==> config.mk <==
export PLATFORM = asap7
export DESIGN_NAME = mips_cpu_alu_arbiter
export DESIGN_NICKNAME = d
export VERILOG_FILES = /design/src/rtl/mips_cpu_alu_arbiter.sv
export SDC_FILE = /design/constraint.sdc
export NUM_CORES = 1
export LEC_CHECK = 0
export ABC_AREA = 1
export ABC_CLOCK_PERIOD_IN_PS = 310
export CORE_MARGIN = 1.2
export CORE_UTILIZATION = 45
export CORNER = BC
export DETAILED_ROUTE_END_ITERATION = 16
export DONT_BUFFER_PORTS = 1
export GPL_ROUTABILITY_DRIVEN = 1
export PLACE_DENSITY = 0.64
export SETUP_SLACK_MARGIN = 50.0
export SYNTH_ARGS = -nofsm -noshare
export SYNTH_HDL_FRONTEND = slang
export SYNTH_SLANG_ARGS = --single-unit
==> constraint.sdc <==
# times in ps, capacitances in fF
create_clock -name clk_i -period 310 [get_ports clk_i]
set_input_delay 0 -clock clk_i [delete_from_list [all_inputs] [get_ports clk_i]]
set_output_delay 0 -clock clk_i [all_outputs]
set_load 3 [all_outputs]
==> src/rtl/mips_cpu_alu_arbiter.sv <==
// mips_cpu_alu_arbiter: round-robin share of one combinational ALU between two requesters
//   clk_i, reset_i          : clock, asynchronous active-high reset
//   reqN_valid_i/ready_o    : request handshake for requester N (0 = execute, 1 = branch/addr)
//   reqN_op_i/a_i/b_i/sa_i  : operation fields, sampled only at the accepting edge
//   rsp_valid_o/ready_i     : response handshake; rsp_id/result/zero/err held until accepted
//   alu_*_o / alu_*_i       : external ALU port, driven with live operands only in EXEC
module mips_cpu_alu_arbiter #(
    parameter int NUM_OPS    = 12,
    parameter bit RESET_PRIO = 1'b0
) (
    input  logic        clk_i,
    input  logic        reset_i,
    input  logic        req0_valid_i,
    output logic        req0_ready_o,
    input  logic [4:0]  req0_op_i,
    input  logic [31:0] req0_a_i,
    input  logic [31:0] req0_b_i,
    input  logic [4:0]  req0_sa_i,
    input  logic        req1_valid_i,
    output logic        req1_ready_o,
    input  logic [4:0]  req1_op_i,
    input  logic [31:0] req1_a_i,
    input  logic [31:0] req1_b_i,
    input  logic [4:0]  req1_sa_i,
    output logic        rsp_valid_o,
    input  logic        rsp_ready_i,
    output logic        rsp_id_o,
    output logic [31:0] rsp_result_o,
    output logic        rsp_zero_o,
    output logic        rsp_err_o,
    output logic [4:0]  alu_op_o,
    output logic [31:0] alu_a_o,
    output logic [31:0] alu_b_o,
    output logic [4:0]  alu_sa_o,
    input  logic [31:0] alu_result_i,
    input  logic        alu_zero_i
);
    typedef enum logic [1:0] {IDLE, EXEC, RESP} state_t;
    state_t      state_q, state_d;
    logic        prio_q, id_q, rsp_id_q, rsp_zero_q, rsp_err_q;
    logic [4:0]  op_q, sa_q;
    logic [31:0] a_q, b_q, rsp_result_q;
    logic        idle, gnt0, gnt1, hs, illegal;
    logic [4:0]  sel_op;
    // readies are forced low while reset is held even though the state reads IDLE
    assign idle    = (state_q == IDLE) && !reset_i;
    assign gnt0    = idle && req0_valid_i && (!req1_valid_i || !prio_q);
    assign gnt1    = idle && req1_valid_i && (!req0_valid_i || prio_q);
    assign hs      = gnt0 || gnt1;
    assign sel_op  = gnt1 ? req1_op_i : req0_op_i;
    assign illegal = {27'd0, sel_op} >= 32'(NUM_OPS);
    assign req0_ready_o = gnt0;
    assign req1_ready_o = gnt1;
    assign rsp_valid_o  = state_q == RESP;
    assign rsp_id_o     = rsp_id_q;
    assign rsp_result_o = rsp_result_q;
    assign rsp_zero_o   = rsp_zero_q;
    assign rsp_err_o    = rsp_err_q;
    always_comb begin
        state_d  = state_q;
        alu_op_o = '0;
        alu_a_o  = '0;
        alu_b_o  = '0;
        alu_sa_o = '0;
        case (state_q)
            IDLE: state_d = hs ? (illegal ? RESP : EXEC) : IDLE;
            EXEC: begin
                state_d  = RESP;
                alu_op_o = op_q;
                alu_a_o  = a_q;
                alu_b_o  = b_q;
                alu_sa_o = sa_q;
            end
            RESP: state_d = rsp_ready_i ? IDLE : RESP;
            default: state_d = IDLE;
        endcase
    end
    always_ff @(posedge clk_i or posedge reset_i) begin
        if (reset_i) begin
            state_q      <= IDLE;
            prio_q       <= RESET_PRIO;
            id_q         <= 1'b0;
            op_q         <= '0;
            a_q          <= '0;
            b_q          <= '0;
            sa_q         <= '0;
            rsp_id_q     <= 1'b0;
            rsp_result_q <= '0;
            rsp_zero_q   <= 1'b0;
            rsp_err_q    <= 1'b0;
        end else begin
            state_q <= state_d;
            if (hs) begin
                op_q   <= sel_op;
                a_q    <= gnt1 ? req1_a_i : req0_a_i;
                b_q    <= gnt1 ? req1_b_i : req0_b_i;
                sa_q   <= gnt1 ? req1_sa_i : req0_sa_i;
                id_q   <= gnt1;
                prio_q <= !gnt1;
                // illegal ops bypass EXEC, so the response is formed right here
                if (illegal) begin
                    rsp_id_q     <= gnt1;
                    rsp_result_q <= '0;
                    rsp_zero_q   <= 1'b0;
                    rsp_err_q    <= 1'b1;
                end
            end
            if (state_q == EXEC) begin
                rsp_id_q     <= id_q;
                rsp_result_q <= alu_result_i;
                rsp_zero_q   <= alu_zero_i;
                rsp_err_q    <= 1'b0;
            end
        end
    end
endmodule

==> results of run 1 <==
-- kinds of logic (layout without fill, tap and decap cells) --
family,count (synthesis),after routing,share of synthesized area
and+or+nand+nor,179,180,0.185
DFF,113,113,0.467
buffers and inverters,188,556,0.113
AOI/OAI and AO/OA,195,195,0.234
other,1,113,0.000477
-- placed cells by master (no fill, tap or decap), drive strengths merged --
master,netlist,layout
NOR2,9,10
OA21,1,1
NAND3,5,5
AO22,71,71
AND2,1,1
AO21,78,78
DFFASRHQN,113,113
AOI21,3,3
OR4,47,47
OAI21,42,42
TIEHI,1,113
AND3,74,74
CKINVDC,0,3
BUF,63,418
INV,125,135
NAND2,43,43
-- layout make-up --
class	instances	area [sq um]
Clock buffer	20	4.01
Clock inverter	12	1.78
Fill cell	923	69.1
Inverter	125	5.58
Multi-Input combinational cell	375	38.6
Sequential cell	113	42.8
Tap cell	104	3.03
Tie cell	113	4.94
Timing Repair Buffer	398	29.4
Timing Repair inverter	1	0.0875
-- registers in the layout, indices dropped and copies added, names as in the netlist --
register and flops:
b_q 32, op_q 5, a_q 32, rsp_zero_o 1, state_q 2, rsp_err_o 1
id_q 1, prio_q 1, rsp_result_o 32, rsp_id_o 1, sa_q 5
-- critical path, cell delays in order (launching register included) --
cell and delay (ps):
DFFASRHQNx1 57, NAND3x2 34, NOR2x1 25, NOR2x2 11, BUFx5 29, AO22x1 29, AO21x1 13
-- timing repair --
| action | in CTS | in global routing |
|---|---|---|
| cloned | 1 | 1 |
| setup endpoints to repair | 110 | 94 |
| pin swaps | 1 | 2 |
| endpoints found under the hold margin | 224 | 109 |
| setup buffers | 0 | 2 |
| hold buffers | 175 | 211 |
| resized for setup | 5 | 8 |
-- metal layers --
metal | part of all wire | wire length [microns]
M2 | 0.31 | 878
M3 | 0.48 | 1350
M4 | 0.14 | 387
M5 | 0.072 | 202
M6 | 0 | 0
M7 | 0 | 0
-- where the power goes --
group          leakage (nW)  switching, mW  internal, mW  total (mW)
registers              12.8          0.137         0.942        1.08
logic                  48.7          0.747         0.490        1.24
clock network          4.72          0.272         0.388       0.660
total                  66.1           1.15          1.82        2.98
-- worst max-delay path by stage --
stage	end	slack (ps)	depth (start not counted)
3_3_place_gp	a_q[4]	49	6
4_1_cts	rsp_result_o[27]	51	10
2_1_floorplan	rsp_result_o[0]	54	9
5_1_grt	b_q[21]	48	6
6_report	b_q[21]	48	6
3_5_place_dp	a_q[4]	41	6
==> impl_metrics.csv, run 1 <==
group,metric,value,unit
min_path,hp-start,"req0_a_i[5]",
flow_run,drv_cap,0,
sta,hold_violations,84,
sta,fmax,3810,MHz
route,dr.pass1.iters,5,
global_routing,use_m2,0.228,
floorplan,start_util,0.460,
synth,ys.flop_type,"DFFASRHQNx1",
global_routing,grt_pass1_vias,7304,
cts,cts_tree,"built",
route,drtIter0Drc,225,
floorplan,die_w,16.7,microns
synth,synthTopCellsByCount,"INVx1, DFFASRHQNx1, AO21x1",
placement,placedCellCount,839,
cells_and_area,stdcell_count,1261,
min_path,holdPathEnd,"a_q[5]",
synth,yosys.area.top_type,"DFFASRHQNx1",
cts,clk_path_buf_depth,2,
critical_path,r2r_end,"b_q[21]",
placement,place_area,95.8,sq um
synth,yosysSeqAreaShare,0.467,
sta,finalSetupViolCount,0,
sta,rsz0062_at_grt,"yes",
route,post-route-drc-count,0,
critical_path,critPathMaxFanout,81,
placement,place_worst_setup_slack,40.7,ps
placement,port_buffers,0,
power_and_ir_drop,power.ir.vdd_worst,8.05,mV
floorplan,die_height,16.7,microns
critical_path,crit_required,355,ps
global_routing,grt_overflow,0,
cells_and_area,syn_to_final_growth,42.0,%
synth,netlist_instances,676,
cts,cts_root_buffer,"BUFx4",
critical_path,setup.worst_path.start,"state_q[1]",
outcome,violations,"negative hold slack",
min_path,hold_path.class,"input port to flip-flop",
power_and_ir_drop,fin_total_pwr,2.98,mW
sta,whs,-47.1,ps
cts,cts_buffers,17,
floorplan,core-area,199,sq um
synth,synth.most_common_cell,"INVx1",
route,postRouteWirelength,2820,microns
cts,clkLatencyLatePin,60,ps
sta,min_period,262,ps
cells_and_area,layout-drive-gt1-share,0.381,
global_routing,gr-usage-m4,0.0504,
sta,slew_viol_final,0,
cells_and_area,final_nets,1330,
power_and_ir_drop,leakage,66.1,nW
critical_path,cp_data_arrival_time,307,ps
synth,avgSynthCellArea,0.136,sq um
cts,clk_pin_slew_worst_paths,12,ps
critical_path,reg2reg_from,"state_q[1]",
synth,yosysWarnings,1,
route,wire_per_inst,2.24,microns
synth,yosys-top-cells-area,"DFFASRHQNx1, AO22x1, AO21x1",
route,vias,8816,
global_routing,grt_start_max_net_pins,114,
global_routing,use_m3,0.202,
placement,gp_congestion,0.585,
global_routing,grt_first_pass_wirelength,3850,microns
critical_path,critPathLaunchType,"flip-flop",
critical_path,r2r_setup_slack,48,ps
floorplan,fp-row-count,52,
critical_path,worstSetupPathType,"flip-flop to flip-flop",
floorplan,top_level_ports,298,
cells_and_area,fin_area,130,sq um
cells_and_area,diodes,0,
cells_and_area,utilization,0.653,
min_path,whs_path_depth,2,
synth,ys_types,21,
synth,synth_top_area_frac,0.467,
sta,tightest_slew,305,ps
cts,h-tree-depth,4,
synth,async_flop_share,1.00,
critical_path,endpoint_kind,"flip-flop",
global_routing,top_usage_layer,"M2",
route,antenna_left,0,
cts,cts_sinks,113,
sta,layout_setup_ws,47.7,ps
synth,syn_area,91.8,sq um
sta,finalClockSkew,3.21,ps
outcome,status,"finished, violations left",
power_and_ir_drop,power_density,22800,nW/um^2
sta,fin_crit_sh,0.846,
sta,relSlewSlack,0.0459,
synth,synth_seq_cells,113,
route,vias_per_cell,6.99,
global_routing,grt_use_total,0.107,
critical_path,worst-r2r-cell-count,6,
floorplan,dieArea,278,sq um
placement,dp_hpwl,1660,microns
sta,finalSetupTns,0,ps
Note: power is estimated with default switching activity, not from simulation.
==> inputs of run 2 (changes only) <==
--- a/config.mk
+++ b/config.mk
@@ -5,15 +5,15 @@
 export SDC_FILE = /design/constraint.sdc
 export NUM_CORES = 1
 export LEC_CHECK = 0
-export ABC_AREA = 1
-export ABC_CLOCK_PERIOD_IN_PS = 310
+export ABC_AREA = 0
+export ABC_CLOCK_PERIOD_IN_PS = 220
 export CORE_MARGIN = 1.2
 export CORE_UTILIZATION = 45
 export CORNER = BC
 export DETAILED_ROUTE_END_ITERATION = 16
 export DONT_BUFFER_PORTS = 1
 export GPL_ROUTABILITY_DRIVEN = 1
-export PLACE_DENSITY = 0.64
+export PLACE_DENSITY = 0.66
 export SETUP_SLACK_MARGIN = 50.0
 export SYNTH_ARGS = -nofsm -noshare
 export SYNTH_HDL_FRONTEND = slang
==> constraint.sdc (replaced) <==
# times in ps, capacitances in fF
create_clock -name clk_i -period 220 [get_ports clk_i]
set_input_delay 0 -clock clk_i [delete_from_list [all_inputs] [get_ports clk_i]]
set_output_delay 0 -clock clk_i [all_outputs]
set_load 3 [all_outputs]
==> run 2 against run 1 <==
  * The flow finishes with violations (negative hold slack, negative setup slack)
  * Maximum frequency is 18% higher
  * Final cell count grew 5.9%
  * Largest power group unchanged
  * Critical endpoint is now a_q[8]
  * Largest cell class is now multi-input gates
  * Via count rose by 8.4%
==> impl_metrics.csv, run 2 <==
group,metric,value,unit
route,antenna_left,0,
cells_and_area,diodes,0,
synth,netlist_instances,635,
power_and_ir_drop,power_density,28300,nW/um^2
synth,yosysWarnings,1,
synth,synth_seq_cells,113,
synth,synthTopCellsByCount,"DFFASRHQNx1, NOR2x1, AOI21x1",
route,wire_per_inst,2.64,microns
sta,finalClockSkew,5.15,ps
synth,ys_types,29,
critical_path,cp_data_arrival_time,267,ps
synth,synth_fa_ha_area_frac,0,
global_routing,grt_overflow,0,
placement,placedCellCount,826,
sta,rsz0062_at_grt,"yes",
sta,finalSetupTns,-2.63,ps
cells_and_area,utilization,0.755,
outcome,status,"finished, violations left",
placement,port_buffers,0,
floorplan,dieArea,293,sq um
power_and_ir_drop,p_sw,1.66,mW
power_and_ir_drop,power.ir.vdd_worst,8.85,mV
floorplan,fp-row-count,53,
global_routing,grt_pass1_vias,7772,
critical_path,setup.worst_path.start,"state_q[1]",
cts,h-tree-depth,4,
critical_path,critPathLaunchType,"flip-flop",
power_and_ir_drop,power_frac_clock,0.207,
route,vias_per_cell,7.16,
route,postRouteWirelength,3520,microns
global_routing,grt_first_pass_wirelength,4290,microns
floorplan,die_height,17.1,microns
synth,synth_compound_area_frac,0.264,
floorplan,top_level_ports,298,
outcome,violations,"negative hold slack, negative setup slack",
synth,synth_simple_gate_area_frac,0.222,
cells_and_area,layout-drive-gt1-share,0.618,
global_routing,grt_use_total,0.115,
cells_and_area,final_nets,1402,
sta,finalSetupViolCount,1,
critical_path,crit_required,264,ps
cells_and_area,stdcell_count,1335,
route,post-route-drc-count,0,
synth,async_flop_share,1.00,
cells_and_area,fin_area,158,sq um
placement,place_area,105,sq um
critical_path,critPathMaxFanout,4,
cts,cts_root_buffer,"BUFx4",
synth,syn_area,97.4,sq um
sta,min_period,223,ps
floorplan,core-area,209,sq um
route,vias,9558,
placement,place_worst_setup_slack,6.71,ps
sta,tightest_slew,140,ps
power_and_ir_drop,share_comb_of_total_power,0.429,
cells_and_area,mostFrequentLayoutCells,"BUFx2, DFFASRHQNx1, TIEHIx1",
critical_path,cpMostUsedCell,"BUFx6f",
cts,clkLatencyLatePin,62,ps
flow_run,drv_cap,0,
cells_and_area,syn_to_final_growth,62.3,%
synth,synth.most_common_cell,"DFFASRHQNx1",
power_and_ir_drop,p_int,2.81,mW
min_path,hold_path.class,"input port to flip-flop",
cts,cts_tree,"built",
cells_and_area,layout_commonest_cell,"BUFx2",
placement,gp_congestion,0.560,
critical_path,slowest_stage,"DFFASRHQNx1",
power_and_ir_drop,pwr-share-seq,0.365,
power_and_ir_drop,fin_total_pwr,4.47,mW
critical_path,cpPeakStageDelay,46,ps
critical_path,r2r_setup_slack,-3,ps
sta,fmax,4490,MHz
min_path,hp-start,"req0_a_i[19]",
route,dr.pass1.iters,4,
synth,avgSynthCellArea,0.153,sq um
power_and_ir_drop,p_sw_frac,0.371,
synth,ys.flop_type,"DFFASRHQNx1",
critical_path,path_cells,"BUFx3 -> BUFx6f -> BUFx6f -> AND2x2 -> OA211x2 -> BUFx6f -> BUFx6f -> NOR2x1 -> AO221x1",
sta,hold_violations,93,
sta,fin_crit_sh,1.01,
synth,yosysSeqAreaShare,0.440,
synth,yosys-top-cells-area,"DFFASRHQNx1, OA31x2, NOR2x1",
sta,whs,-39.2,ps
global_routing,grt_start_max_net_pins,53,
sta,layout_setup_ws,-2.63,ps
floorplan,start_util,0.465,
synth,synthXorXnorAreaFrac,0,
critical_path,endpoint_kind,"flip-flop",
route,drtIter0Drc,246,
synth,synth_top_area_frac,0.440,
synth,synth_comb_area_leader,"compound AO/OA/AOI/OAI gates",
sta,slew_viol_final,0,
synth,yosys.area.top_type,"DFFASRHQNx1",
floorplan,die_w,17.1,microns
critical_path,reg2reg_from,"state_q[1]",
critical_path,worstSetupPathType,"flip-flop to flip-flop",
cts,cts_buffers,17,
power_and_ir_drop,leakage,89.3,nW
placement,dp_hpwl,1800,microns
sta,relSlewSlack,0.564,
cts,cts_sinks,113,
cts,clk_path_buf_depth,2,
cts,clk_pin_slew_worst_paths,12,ps
[run 2: per-layer routing]
| metal | vias up | track usage | routed length [microns] |
|---|---|---|---|
| M2 | 5086 | 0.239 | 1080 |
| M6 | 4 | 0 | 1 |
| M7 | - | 0 | 8 |
| M4 | 204 | 0.0449 | 433 |
| M1 | 3276 | - | - |
| M5 | 6 | 0.0583 | 202 |
| M3 | 982 | 0.222 | 1800 |
[run 2: area by class of cell]
| type | instances | area (sq um) |
|---|---|---|
| repair buffers | 506 | 46.5 |
| multi-input cells | 422 | 53.2 |
| fillers | 790 | 51.4 |
| clock buffers | 22 | 4.20 |
| clock inverters | 10 | 1.11 |
| well taps | 106 | 3.09 |
| tie cells | 113 | 4.94 |
| inverters | 43 | 2.20 |
| flip-flops and latches | 113 | 42.8 |
[run 2: power by group through the flow]
stage | logic [mW] | clock network (mW) | registers [mW]
after floorplan | 1.28 | 0 | 1.51
after global placement | 1.33 | 0 | 1.54
after detailed placement | 1.36 | 0 | 1.54
after CTS | 1.58 | 0.925 | 1.60
after global routing | 1.97 | 0.951 | 1.65
final | 1.91 | 0.922 | 1.63
[run 2: cells by family after synthesis]
| group | count (synthesis) |
|---|---|
| AND/OR/NAND/NOR | 245 |
| flip-flops | 113 |
| buffers and inverters | 106 |
| AO/OA/AOI/OAI | 170 |
| other | 1 |
[run 2: worst paths after layout]
kind | endpoint | cells after the start
min | a_q[19] | 3
max | a_q[8] | 9
min reg2reg | id_q | 1
max in group asynchronous | b_q[19] | 6
max reg2reg | a_q[8] | 9
min in group asynchronous | op_q[4] | 5
[run 2: what timing repair did]
item,CTS,global route
endpoints found under the setup margin,187,190
gates cloned,12,22
pin swaps,9,27
hold buffers,180,224
setup buffers,20,19
hold endpoints to repair,225,109
gates resized for setup,86,119
[run 2: critical path: cells and delay by family, from the launching register on]
kind,cells,cell delay [ps]
DFF,1,46
AOI/OAI and AO/OA,2,53
and+or+nand+nor,2,25
buffers and inverters,5,76
==> inputs of run 3 (changes only) <==
--- a/config.mk
+++ b/config.mk
@@ -6,7 +6,7 @@
 export NUM_CORES = 1
 export LEC_CHECK = 0
 export ABC_AREA = 0
-export ABC_CLOCK_PERIOD_IN_PS = 220
+export ABC_CLOCK_PERIOD_IN_PS = 190
 export CORE_MARGIN = 1.2
 export CORE_UTILIZATION = 45
 export CORNER = BC
==> constraint.sdc (replaced) <==
# times in ps, capacitances in fF
create_clock -name clk_i -period 190 [get_ports clk_i]
set_input_delay 0 -clock clk_i [delete_from_list [all_inputs] [get_ports clk_i]]
set_output_delay 0 -clock clk_i [all_outputs]
set_load 3 [all_outputs]
==> run 3 against run 2 <==
  * The run still ends with negative hold slack, negative setup slack unresolved
  * Via count fell by 2.1%
  * First-iteration DRC count decreased by 10%
  * Final cell count rose by 0.97%
  * Critical path type unchanged
==> impl_metrics.csv, run 3 (synthesis gave the netlist of run 2 again) <==
group,metric,value,unit
critical_path,cp_data_arrival_time,265,ps
floorplan,die_w,17.1,microns
floorplan,dieArea,293,sq um
route,vias_per_cell,6.94,
cts,h-tree-depth,4,
placement,dp_hpwl,1860,microns
sta,min_period,210,ps
cells_and_area,final_nets,1415,
outcome,violations,"negative hold slack, negative setup slack",
outcome,status,"finished, violations left",
global_routing,grt_use_total,0.115,
critical_path,critPathLaunchType,"flip-flop",
critical_path,path_cells,"BUFx3 -> NAND2x2 -> OR4x2 -> BUFx6f -> AO211x2 -> BUFx6f -> AO32x1",
route,dr.pass1.iters,4,
cts,cts_sinks,113,
cts,clkLatencyLatePin,61,ps
sta,slew_viol_final,0,
cells_and_area,layout_commonest_cell,"BUFx2",
placement,place_worst_setup_slack,-0.965,ps
route,antenna_left,0,
critical_path,cpMostUsedCell,"BUFx6f",
sta,fmax,4750,MHz
route,post-route-drc-count,0,
route,m2_length,1020,microns
cells_and_area,ff_latch_area,42.8,sq um
flow_run,drv_cap,0,
sta,rsz0062_at_grt,"yes",
power_and_ir_drop,power_density,32900,nW/um^2
critical_path,worstSetupPathType,"flip-flop to flip-flop",
global_routing,grt_start_max_net_pins,61,
sta,tightest_slew,148,ps
floorplan,top_level_ports,298,
sta,fin_crit_sh,1.11,
sta,layout_setup_ws,-20.4,ps
route,dr_wl_m3,1730,microns
floorplan,start_util,0.465,
sta,relSlewSlack,0.538,
route,drtIter0Drc,221,
power_and_ir_drop,fin_total_pwr,5.21,mW
global_routing,grt_pass1_vias,7788,
cells_and_area,multi_input_area,52.2,sq um
placement,port_buffers,0,
sta,finalClockSkew,3.58,ps
cells_and_area,mostFrequentLayoutCells,"BUFx2, DFFASRHQNx1, TIEHIx1",
critical_path,critPathMaxFanout,8,
global_routing,grt_overflow,0,
critical_path,endpoint_kind,"flip-flop",
route,vias,9356,
sta,hold_violations,93,
cells_and_area,utilization,0.757,
sta,finalSetupViolCount,179,
cells_and_area,diodes,0,
route,postRouteWirelength,3380,microns
sta,whs,-36.4,ps
power_and_ir_drop,power.ir.vdd_worst,9.55,mV
route,route.m4.wl,420,microns
floorplan,core-area,209,sq um
cts,clk_pin_slew_worst_paths,12,ps
cells_and_area,layout-drive-gt1-share,0.625,
critical_path,slowest_stage,"DFFASRHQNx1",
critical_path,crit_required,245,ps
route,wire_per_inst,2.51,microns
cells_and_area,n_fill_cell,819,
floorplan,die_height,17.1,microns
cells_and_area,syn_to_final_growth,62.8,%
cts,cts_tree,"built",
cts,cts_root_buffer,"BUFx4",
floorplan,fp-row-count,53,
global_routing,grt_first_pass_wirelength,4290,microns
cts,clk_path_buf_depth,2,
placement,gp_congestion,0.571,
min_path,hold_path.class,"input port to flip-flop",
critical_path,cpPeakStageDelay,45,ps
power_and_ir_drop,leakage,90.4,nW
cts,cts_buffers,17,
## run 3: cell type report
type | instances | share of cell area
timing repair buffer | 524 | 0.305
sequential | 113 | 0.270
multi-input combinational | 417 | 0.329
clock inverter | 11 | 0.00589
tap | 106 | 0.0195
inverter | 43 | 0.0127
tie | 113 | 0.0312
clock buffer | 21 | 0.0264
## run 3: routing by layer
| metal | track usage | part of all wire | up-vias |
|---|---|---|---|
| M1 | - | - | 3287 |
| M2 | 0.238 | 0.30 | 4914 |
| M3 | 0.226 | 0.51 | 940 |
| M4 | 0.0482 | 0.12 | 211 |
| M5 | 0.0536 | 0.060 | 4 |
| M6 | 0 | 0 | 0 |
| M7 | 0 | 0 | - |
## run 3: worst paths after layout
check	slack, ps	cells past startpoint	startpoint	endpoint
hold / removal	-36	3	req0_a_i[25]	a_q[25]
setup / recovery	-20	7	state_q[1]	rsp_result_o[29]
max in group asynchronous	113	7	reset_i	state_q[0]
setup reg to reg	-20	7	state_q[1]	rsp_result_o[29]
min in group asynchronous	20	6	reset_i	state_q[1]
hold reg to reg	38	1	id_q	id_q
## run 3: report_power, final
| part | leakage, nW | internal (mW) | switching (mW) | total, mW |
|---|---|---|---|---|
| Combinational | 72.8 | 1.21 | 1.04 | 2.25 |
| Sequential | 12.9 | 1.44 | 0.450 | 1.89 |
| Clock | 4.65 | 0.647 | 0.421 | 1.07 |
| Total | 90.4 | 3.30 | 1.91 | 5.21 |
## run 3: stage by stage
stage / std cells / cell area (sq um) / TNS, ps
2_1_floorplan: 747 / 104 / 0
3_3_place_gp: 840 / 106 / 0
3_5_place_dp: 840 / 106 / -3.85
4_1_cts: 1096 / 136 / -1618
5_1_grt: 1348 / 159 / -2912
6_report: 1348 / 159 / -1815
## run 3: repair_timing
item                                    CTS  global route
gates resized for setup                 149            72
hold buffers                            184           225
endpoints found under the hold margin   226           109
pin swaps                                24            41
setup buffers                            22            15
endpoints found under the setup margin  190           190
gates cloned                             18            12
## run 3: critical path: cells and delay by family (launching register included)
kind / cells / cell delay (ps)
buffers and inverters: 3 / 61
AND/OR/NAND/NOR: 2 / 42
AO/OA/AOI/OAI: 2 / 52
flip-flops: 1 / 45
